==> src/rtl/scan_decoder_pkg.sv <==
// Shared types for the scan decoder: FSM state encoding and the Mode input encodings.
package scan_decoder_pkg;

    typedef enum logic [1:0] {
        ST_OFF    = 2'd0,
        ST_DIRECT = 2'd1,
        ST_SCAN   = 2'd2
    } state_t;

    localparam logic MODE_DIRECT = 1'b0;
    localparam logic MODE_SCAN   = 1'b1;

endpackage

==> src/rtl/scan_decoder_onehot_dec.sv <==
// Stateless binary-to-one-hot decoder, active-high.
module onehot_dec #(
    parameter  int SEL_W = 3,
    localparam int OUT_W = 2**SEL_W
) (
    input  logic [SEL_W-1:0] sel,
    output logic [OUT_W-1:0] dec
);

    assign dec = OUT_W'(1) << sel;

endmodule

==> src/rtl/scan_decoder.sv <==
// One-hot decoder with direct select and an auto-stepping scan index;
// all outputs are registered and derived from the same next-index value.
module scan_decoder
    import scan_decoder_pkg::*;
#(
    parameter  int SEL_W      = 3,
    parameter  int DIV_W      = 16,
    parameter  bit ACTIVE_LOW = 1'b0,
    localparam int OUT_W      = 2**SEL_W
) (
    input  logic             clk,
    input  logic             rst,
    input  logic             Enable,
    input  logic             Mode,
    input  logic [SEL_W-1:0] S,
    input  logic             Load,
    input  logic [DIV_W-1:0] Div,
    output logic [OUT_W-1:0] O,
    output logic [SEL_W-1:0] Idx,
    output logic             Valid,
    output logic             Wrap
);

    function automatic logic [OUT_W-1:0] apply_polarity(input logic [OUT_W-1:0] v);
        return ACTIVE_LOW ? ~v : v;
    endfunction

    state_t           state, state_next;
    logic [DIV_W-1:0] cnt, cnt_cur, cnt_d;
    logic [SEL_W-1:0] idx_d;
    logic             valid_d, wrap_d;
    logic [OUT_W-1:0] dec;

    always_ff @(posedge clk) begin
        if (rst) state <= ST_OFF;
        else     state <= state_next;
    end

    always_comb begin
        state_next = ST_OFF;
        if (Enable) begin
            case (Mode)
                MODE_DIRECT: state_next = ST_DIRECT;
                default:     state_next = ST_SCAN;
            endcase
        end
    end

    // Actions follow the state selected for this edge, so DIRECT has exactly
    // one cycle of latency and a freshly entered SCAN counts from zero.
    always_comb begin
        idx_d   = Idx;
        cnt_d   = '0;
        valid_d = 1'b0;
        wrap_d  = 1'b0;
        cnt_cur = (state == ST_SCAN) ? cnt : '0;
        case (state_next)
            ST_DIRECT: begin
                idx_d   = S;
                valid_d = 1'b1;
            end
            ST_SCAN: begin
                valid_d = 1'b1;
                if (Load) begin
                    idx_d = S;
                end else if (cnt_cur == Div || &cnt_cur) begin
                    // All-ones also steps, so a Div lowered below the count still
                    // steps when the counter rolls over naturally.
                    idx_d  = Idx + 1'b1;
                    wrap_d = &Idx;
                end else begin
                    cnt_d = cnt_cur + 1'b1;
                end
            end
            default: ;
        endcase
    end

    onehot_dec #(.SEL_W(SEL_W)) u_dec (
        .sel (idx_d),
        .dec (dec)
    );

    always_ff @(posedge clk) begin
        if (rst) begin
            Idx   <= '0;
            O     <= apply_polarity('0);
            Valid <= 1'b0;
            Wrap  <= 1'b0;
            cnt   <= '0;
        end else begin
            Idx   <= idx_d;
            O     <= valid_d ? apply_polarity(dec) : apply_polarity('0);
            Valid <= valid_d;
            Wrap  <= wrap_d;
            cnt   <= cnt_d;
        end
    end

endmodule

==> config.mk <==
export PLATFORM = ihp-sg13g2
export DESIGN_NAME = scan_decoder
export DESIGN_NICKNAME = d
export VERILOG_FILES = /design/src/rtl/scan_decoder_pkg.sv /design/src/rtl/scan_decoder_onehot_dec.sv /design/src/rtl/scan_decoder.sv
export SDC_FILE = /design/constraint.sdc
export NUM_CORES = 1
export LEC_CHECK = 0
export ABC_AREA = 1
export BUFFER_PORTS_ARGS = -buffer_cell sg13g2_buf_2
export CAP_MARGIN = 20
export CELL_PAD_IN_SITES_DETAIL_PLACEMENT = 0
export CELL_PAD_IN_SITES_GLOBAL_PLACEMENT = 1
export CORE_MARGIN = 22
export CORE_UTILIZATION = 23
export CTS_CLUSTER_SIZE = 5
export DETAILED_ROUTE_END_ITERATION = 8
export HOLD_SLACK_MARGIN = 0.06
export PLACE_DENSITY_LB_ADDON = 0.1
export SKIP_LAST_GASP = 1
export SYNTH_ARGS = -nofsm -noshare
export SYNTH_HDL_FRONTEND = slang
export SYNTH_SLANG_ARGS = --single-unit
==> constraint.sdc <==
create_clock -name clk -period 2.4 [get_ports clk]
set_clock_uncertainty 0.2 [all_clocks]
set_input_delay 0.12 -clock clk [delete_from_list [all_inputs] [get_ports clk]]
set_output_delay 0.12 -clock clk [all_outputs]
set_load 0.1 [all_outputs]
# --- Word-level counts from Yosys, hierarchy flattened ---
# Cells that the tools add are included.
word_totals:
  elab_cells: 30
  in_bits: 24
  regBits: 31
  output_inout_bits: 13
classes:
  shift: 1
  n_bitwise: 3
  n_addsub: 2
  eq_ne: 4
  n_reduce_logical: 7
  mux: 7
op_table:
  columns: ["cell", "count"]
  rows:
  - ["$add A16 B1 Y16 const B", 1]
  - ["$eq A16 B16 Y1", 1]
  - ["$mux W16", 1]
  - ["$reduce_and A16 Y1", 1]
  - ["$reduce_or A4 Y1", 2]
  - ["$shl A1 B3 Y8 const A", 1]
  - ["$mux W3", 2]
  - ["$pmux W3 S2", 1]
  - ["$eq A2 B2 Y1 const B", 2]
  - ["$mux W2", 2]
  - ["$reduce_or A2 Y1", 2]
  - ["$add A3 B1 Y3 const B", 1]
  - ["$not A1 Y1", 3]
  - ["$reduce_and A3 Y1", 1]
  - ["$eq A2 B1 Y1 const B", 1]
  - ["$logic_or A1 B1 Y1", 1]
  - ["$mux W1", 1]

# --- Depth between registers and ports, before layout ---
# Gate-level depths: netlist of run 1.
depth:
  word_depth: 8
  mapped_depth: 17
  mapped_depth_nobuf: 17

# --- Cells and area by module ---
# Synthesis of run 1 repeated with hierarchy kept, for this count alone.
unflattened:
  cells_unflattened: 200
  area_unflattened_um2: 3082.5
by_module_without_submodules:
  columns: ["mod", "seq_area_each_um2", "area_each_um2", "cells_per_inst", "n_inst"]
  rows:
  - ["scan_decoder", 1518.7, 2926.5, 186, 1]
  - ["onehot_dec", 0.0, 156.0, 14, 1]

# --- Least setup slack after synthesis of run 1 ---
# Ideal clock, no wire load.
synth_timing:
  path_kind: "reg2reg"
  start: "register state[0]"
  end: "register O[0]"
  setup_time_ns: 0.123
  stages_incl_launch_ff: 16
  path_buffers: 0
  slack_ns: 0.333
  required_time_ns: 2.077
  period_less_slack_ns: 2.067
  arrival_ns: 1.743
  path_cell_list: "dfrbpq_1 -> inv_4 -> nand3_1 -> nor3_2 -> nand4_1 -> nor3_2 -> nand4_1 -> nor3_2 -> nand4_1 -> nand2_2 -> nand2_2 -> nand2_2 -> nand3_1 -> nand2_1 -> nand3_1 -> nor2_1"
synth_via:
  elab_chain_len: 8
  elab_cells_between_ends: 9
  cone_classes: "eq/ne (2); shift (1); mux (4); reduce/logical (2)"
synth_lines:
  columns: ["item", "line", "rtl"]
  rows:
  - ["start, declared", "scan_decoder.sv:28", "state_t state, state_next;"]
  - ["start signal, assigned", "scan_decoder.sv:36", "else state <= state_next;"]
  - ["$eq A2 B2 Y1 (*)", "scan_decoder.sv:56", "cnt_cur = (state == ST_SCAN) ? cnt : '0;"]
  - ["$mux W16 (*)", "scan_decoder.sv:56", null]
  - ["$eq A16 B16 Y1 or $reduce_and A16 Y1 (tied branches)", "scan_decoder.sv:66", "end else if (cnt_cur == Div || &cnt_cur) begin"]
  - ["$logic_or A1 B1 Y1 (*)", "scan_decoder.sv:66", null]
  - ["$mux W3 (*)", "scan_decoder.sv:66", null]
  - ["$mux W3 (*)", "scan_decoder.sv:64", "if (Load) begin"]
  - ["$pmux W3 S2 (*)", "scan_decoder.sv:57", "case (state_next)"]
  - ["$shl A1 B3 Y8 (*)", "scan_decoder_onehot_dec.sv:10", "assign dec = OUT_W'(1) << sel;"]
  - ["end signal, assigned", "scan_decoder.sv:87", "O <= apply_polarity('0);"]
  - ["end signal, assigned", "scan_decoder.sv:93", "O <= valid_d ? apply_polarity(dec) : apply_polarity('0);"]
  - ["end, declared", "scan_decoder.sv:18", "output logic [OUT_W-1:0] O,"]
# Mark *: on every way between the ends. The rest lies on a longest branch, timed or not.
# A chain may end at the register's enable or synchronous reset.

# --- Worst setup path in the final report of run 1 ---
layout_timing:
  start: "register cnt[0]"
  end: "register O[4]"
layout_via:
  elab_chain_len: 7
  elab_cells_between_ends: 8
  cone_classes: "eq/ne (1); shift (1); mux (4); reduce/logical (2)"
layout_lines:
  columns: ["item", "line", "rtl"]
  rows:
  - ["start, declared", "scan_decoder.sv:29", "logic [DIV_W-1:0] cnt, cnt_cur, cnt_d;"]
  - ["start signal, assigned", "scan_decoder.sv:96", "cnt <= cnt_d;"]
  - ["$mux W16 (*)", "scan_decoder.sv:56", null]
  - ["$eq A16 B16 Y1 or $reduce_and A16 Y1 (tied branches)", "scan_decoder.sv:66", null]
  - ["$logic_or A1 B1 Y1 (*)", "scan_decoder.sv:66", null]
  - ["$mux W3 (*)", "scan_decoder.sv:66", null]
  - ["$mux W3 (*)", "scan_decoder.sv:64", null]
  - ["$pmux W3 S2 (*)", "scan_decoder.sv:57", null]
  - ["$shl A1 B3 Y8 (*)", "scan_decoder_onehot_dec.sv:10", null]
# Marked as above.

==> flow_summary.toml, run 1 <==
[sta]
fin_crit_sh_pct = 93.2
period_minus_slack_ps = 2240
max_freq_mhz = 447
drv_fanout = 0
hold_violations = 0
tightest_slew_ps = 220
finalHoldWorstSlack_ps = 140
maxSlewViolCount = 0
worst_slack_ps = 164
slew_headroom_pct = 91.2
finalSetupViolCount = 0
rsz0062_at_grt = "yes"

[floorplanning]
rows = 29
taps = 0
die_h_microns = 157
start_util_pct = 23.8
die-area_sq_mm = 0.0248
core-area_sq_mm = 0.0124
ioPinCount = 37
die_x_microns = 157

[pwr]
power.density_mw_per_mm2 = 275
seqPwrFrac_pct = 66.5
peakVddDrop_v = 0.00211
p_clk_share_pct = 24.6
p_leak_nw = 539
internal_power_mw = 0.880
p_switching_mw = 0.189
power_frac_comb_pct = 8.8
p_sw_share_pct = 17.7

[cts]
cts_tree = "done"
htreeDepth = 3
clk_latency_ps = 220
clk_pin_slew_worst_paths_ps = 40
clkSinkCount = 31
cts_buffer_depth = 2
cts.root.buffer_cell = "buf_4"
cts_made_buffers = 9

[route]
wire_per_inst_microns = 21.0
via_per_inst = 4.83
highest_layer = "Metal4"
routed_wl_microns = 6200
route.metal3.wl_microns = 2940
ant_nets = 0
vias = 1425
wl_metal2_microns = 3250
drtPass1Iterations = 4
drc = 0
first_iter_violations = 37
dr_wl_metal4_microns = 6

[worst_setup_path]
worst_setup_path_end_kind = "flop"
worstRegToRegCells = 14
r2r_start = "cnt[0]"
reg2reg_slack_ps = 160
critPathLaunchType = "flop"
path_class = "flop to flop"
critical_path_peak_fanout = 3
regToRegEndpoint = "O[4]"
cp_data_arrival_time_ps = 2130
worstPathRequired_ps = 2300

[worst_hold_path]
min-delay-start = "Idx[2]"
holdPathEnd = "Wrap"
hp-class = "flop to flop"
hold_depth = 2

[placed_design]
port_buffers = 36
place_hpwl_microns = 5070
gp_congestion = 0.496
dp_slack_ps = 102

[cells_and_area]
nNetsFinal = 320
final_common_cell = "buf_2"
drive_gt1_share_pct = 20.3
diodes = 0
synthToLayoutAreaGrowth_pct = 31.4
final_cell_mix = "buf_2 (37), nor2_1 (34), dfrbpq_1 (31), tiehi (31), nand2_1 (28)"

[global_routing]
antenna_found_initial = 0
gr-total-overflow = 0
grt_pass1_wl_microns = 9530
grt_start_max_net_pins = 9
grtUsageTotal_pct = 3.69
grt_pass1_vias = 1565

[yosys]
synthDistinctLibCells = 19
ys_seq_area_share_pct = 51.3
syn_inst = 197
yosys.area.top_type_share_pct = 51.3
synth_top_area_cell = "dfrbpq_1"
postSynthAreaPerCell_sq_um = 15.0
netlist_area_sq_mm = 0.00296
synth_seq_cells = 31
synth_area_leaders = "dfrbpq_1 (51%), nor2_1 (8.3%), nand2_1 (6.9%)"
yosys_warnings = 1

[job]
drv_cap = 0

[outcome]
status = "complete, no violations"
## kinds of logic (layout without fill, tap and decap cells)
kind of cell	Yosys count	after routing	synth area share, %
simple gates	112	112	32.3
flops	31	31	51.3
buf+inv	28	96	5.45
xor+xnor	16	16	7.84
compound gates	9	9	2.88
other cells	1	31	0.245
## routing by layer
| layer | global-route usage (%) | up-vias |
|---|---|---|
| Metal1 | - | 819 |
| Metal2 | 8.60 | 604 |
| Metal3 | 6.42 | 2 |
| Metal4 | 0 | 0 |
| Metal5 | 0 | - |
## cell usage after synthesis
library cell  count
nand2_1          28
inv_1            25
nor3_1           15
nand4_1           8
nor2b_1           8
nor3_2            3
inv_4             1
dfrbpq_1         31
xnor2_1           7
nand2b_1          1
or4_1             1
xor2_1            9
a22oi_1           2
nor2_1           34
nand3_1           8
buf_1             2
tiehi             1
a21oi_1           7
nand2_2           6
## layout make-up
class | count | area, sq um
fill | 870 | 8530
clock buffer | 9 | 131
inverter | 26 | 149
clock inverter | 1 | 5.44
tie | 31 | 225
timing repair buffer | 60 | 582
sequential | 31 | 1520
multi-input combinational | 137 | 1280
## worst max-delay path by stage
stage                  start    to  slack, ps
global route          cnt[0]  O[2]         -4
global placement      cnt[0]  O[1]        130
floorplan           state[0]  O[0]        330
CTS                 state[0]  O[2]         90
detailed placement  state[0]  O[2]        100
finish                cnt[0]  O[4]        160
## metrics by stage
stage / power (mW) / instances / area, sq um / utilization [%] / TNS, ps
finish: 1.07 / 295 / 3890 / 31.3 / 0
global route: 1.11 / 295 / 3890 / 31.3 / -4.45
CTS: 1.08 / 289 / 3830 / 30.8 / 0
detailed placement: 0.806 / 271 / 3560 / 28.7 / 0
global placement: 0.807 / 271 / 3560 / 28.7 / 0
floorplan: 0.774 / 227 / 3180 / - / 0
## flip-flops by register name, indices dropped and copies added (netlist names)
name / flops
O: 8
Wrap: 1
Valid: 1
state: 2
cnt: 16
Idx: 3
## timing repair
item / in CTS / in global routing
endpoints found under the setup margin: 0 / 9
setup buffers: 0 / 6
resized for setup: 0 / 3
hold buffers: 8 / 0
endpoints found under the hold margin: 15 / 0
## critical path: stages, from the launching register on
cell and delay, ps:
dfrbpq_1 200, nand3_1 130, nor3_2 150, nand4_1 110, buf_2 110, nor3_2 90, nand4_1 170, nor3_2 120
nand4_1 210, buf_1 120, nand3_1 40, nand3_1 100, a21oi_1 150, nand3_1 140, nor2_1 70
## power groups by stage
stage,combinational (mW),sequential [mW],clock [mW]
2_1_floorplan,0.0317,0.743,0
3_3_place_gp,0.0876,0.720,0
3_5_place_dp,0.0865,0.720,0
4_1_cts,0.0943,0.711,0.278
5_1_grt,0.104,0.712,0.295
6_report,0.0946,0.712,0.264
No activity file was read; power rests on OpenSTA's default activity.
==> run 2, diff against run 1 <==
clock period = 2.6 ns   (was 2.4 ns; I/O delays follow)
==> flow_summary.toml, run 2 (synthesis results as in run 1) <==
[route]
vias = 1408
drtPass1Iterations = 4
dr_wl_metal4_microns = 39
first_iter_violations = 19
via_per_inst = 4.86
routed_wl_microns = 6320
route.metal3.wl_microns = 3040
ant_nets = 0
wl_metal2_microns = 3240
wire_per_inst_microns = 21.8
drc = 0

[floorplanning]
die_h_microns = 157
taps = 0
die_x_microns = 157
start_util_pct = 23.8
die-area_sq_mm = 0.0248
rows = 29
core-area_sq_mm = 0.0124
ioPinCount = 37

[cells_and_area]
top_regs = "cnt: 16 flops, O: 8 flops, Idx: 3 flops"
synthToLayoutAreaGrowth_pct = 30.1
final_util_pct = 31.0
final_cell_mix = "buf_2 (36), nor2_1 (34), dfrbpq_1 (31), tiehi (31), nand2_1 (28)"
top_register = "cnt"
largest_register_ffs = 16
nNetsFinal = 315
final_common_cell = "buf_2"
diodes = 0
drive_gt1_share_pct = 20.3

[global_routing]
grt_pass1_wl_microns = 9720
grt_pass1_vias = 1541
gr-total-overflow = 0
antenna_found_initial = 0
grt_start_max_net_pins = 9
grtUsageTotal_pct = 3.83

[placed_design]
place_hpwl_microns = 5090
dp_slack_ps = 138
port_buffers = 36
gp_congestion = 0.496

[pwr]
power.density_mw_per_mm2 = 258
p_leak_nw = 542
finalPower_mw = 0.993
peakVddDrop_v = 0.00138

[cts]
cts_made_buffers = 9
htreeDepth = 3
clkSinkCount = 31
clk_pin_slew_worst_paths_ps = 40
cts_tree = "done"
cts_buffer_depth = 2
cts.root.buffer_cell = "buf_4"
clk_latency_ps = 230

[worst_setup_path]
worstPathRequired_ps = 2500
path_class = "flop to flop"
cp_data_arrival_time_ps = 2230
critPathLaunchType = "flop"
critical_path_peak_fanout = 4
worst_setup_path_end_kind = "flop"

[outcome]
status = "complete, no violations"

[sta]
fin_crit_sh_pct = 89.8
drv_fanout = 0
hold_violations = 0
worst_slack_ps = 264
finalSetupViolCount = 0
tightest_slew_ps = 218
maxSlewViolCount = 0
period_minus_slack_ps = 2340
max_freq_mhz = 428
finalHoldWorstSlack_ps = 149
slew_headroom_pct = 91.3

[worst_hold_path]
hp-class = "flop to flop"

[job]
drv_cap = 0
[run 2: path summary, 6_finish.rpt]
check / start / end / slack (ps) / depth (start not counted)
setup / recovery: state[0] / O[3] / 260 / 16
hold / removal: Idx[2] / Wrap / 150 / 2
setup reg to reg: state[0] / O[3] / 260 / 16
hold reg to reg: Idx[2] / Wrap / 150 / 2
[run 2: layout make-up]
class | instances | area [sq um]
clock buffers | 9 | 131
inverters | 26 | 149
flip-flops and latches | 31 | 1520
fillers | 872 | 8560
clock inverters | 1 | 5.44
multi-input cells | 137 | 1280
repair buffers | 55 | 544
tie cells | 31 | 225
[run 2: where the power goes]
part           switching [mW]  internal [mW]
Combinational          0.0563         0.0309
Sequential            0.00331          0.654
Clock                   0.121          0.128
Total                   0.180          0.812
[run 2: critical path: stages, from the launching register on]
cell and delay (ps):
dfrbpq_1 190, inv_4 30, nand3_1 130, nor3_2 150, nand4_1 200, nor3_2 130, nand4_1 180, nor3_2 170
nand4_1 210, nand2_2 100, nand2_2 80, nand2_2 30, nand3_1 90, nand2_1 70, nand3_1 80, buf_4 100
nor2_1 60
[run 2: repair_timing]
action / CTS / global route
hold endpoints to repair: 16 / 0
setup buffers: 0 / 8
hold buffers: 8 / 0
endpoints found under the setup margin: 0 / 9
resized for setup: 0 / 3
[run 2: metal layers]
metal   track usage (%)  vias up  share of wire (%)
Metal1                -      806                  -
Metal2             8.98      590                 51
Metal3             6.60       12                 48
Metal4                0        0               0.62
Metal5                0        -                  0
[run 2: through the flow]
stage	instance area [sq um]	TNS (ps)	std cells
2_1_floorplan	3180	0	227
3_3_place_gp	3510	0	264
3_5_place_dp	3510	0	264
4_1_cts	3780	0	282
5_1_grt	3850	-31.8	290
6_report	3850	0	290
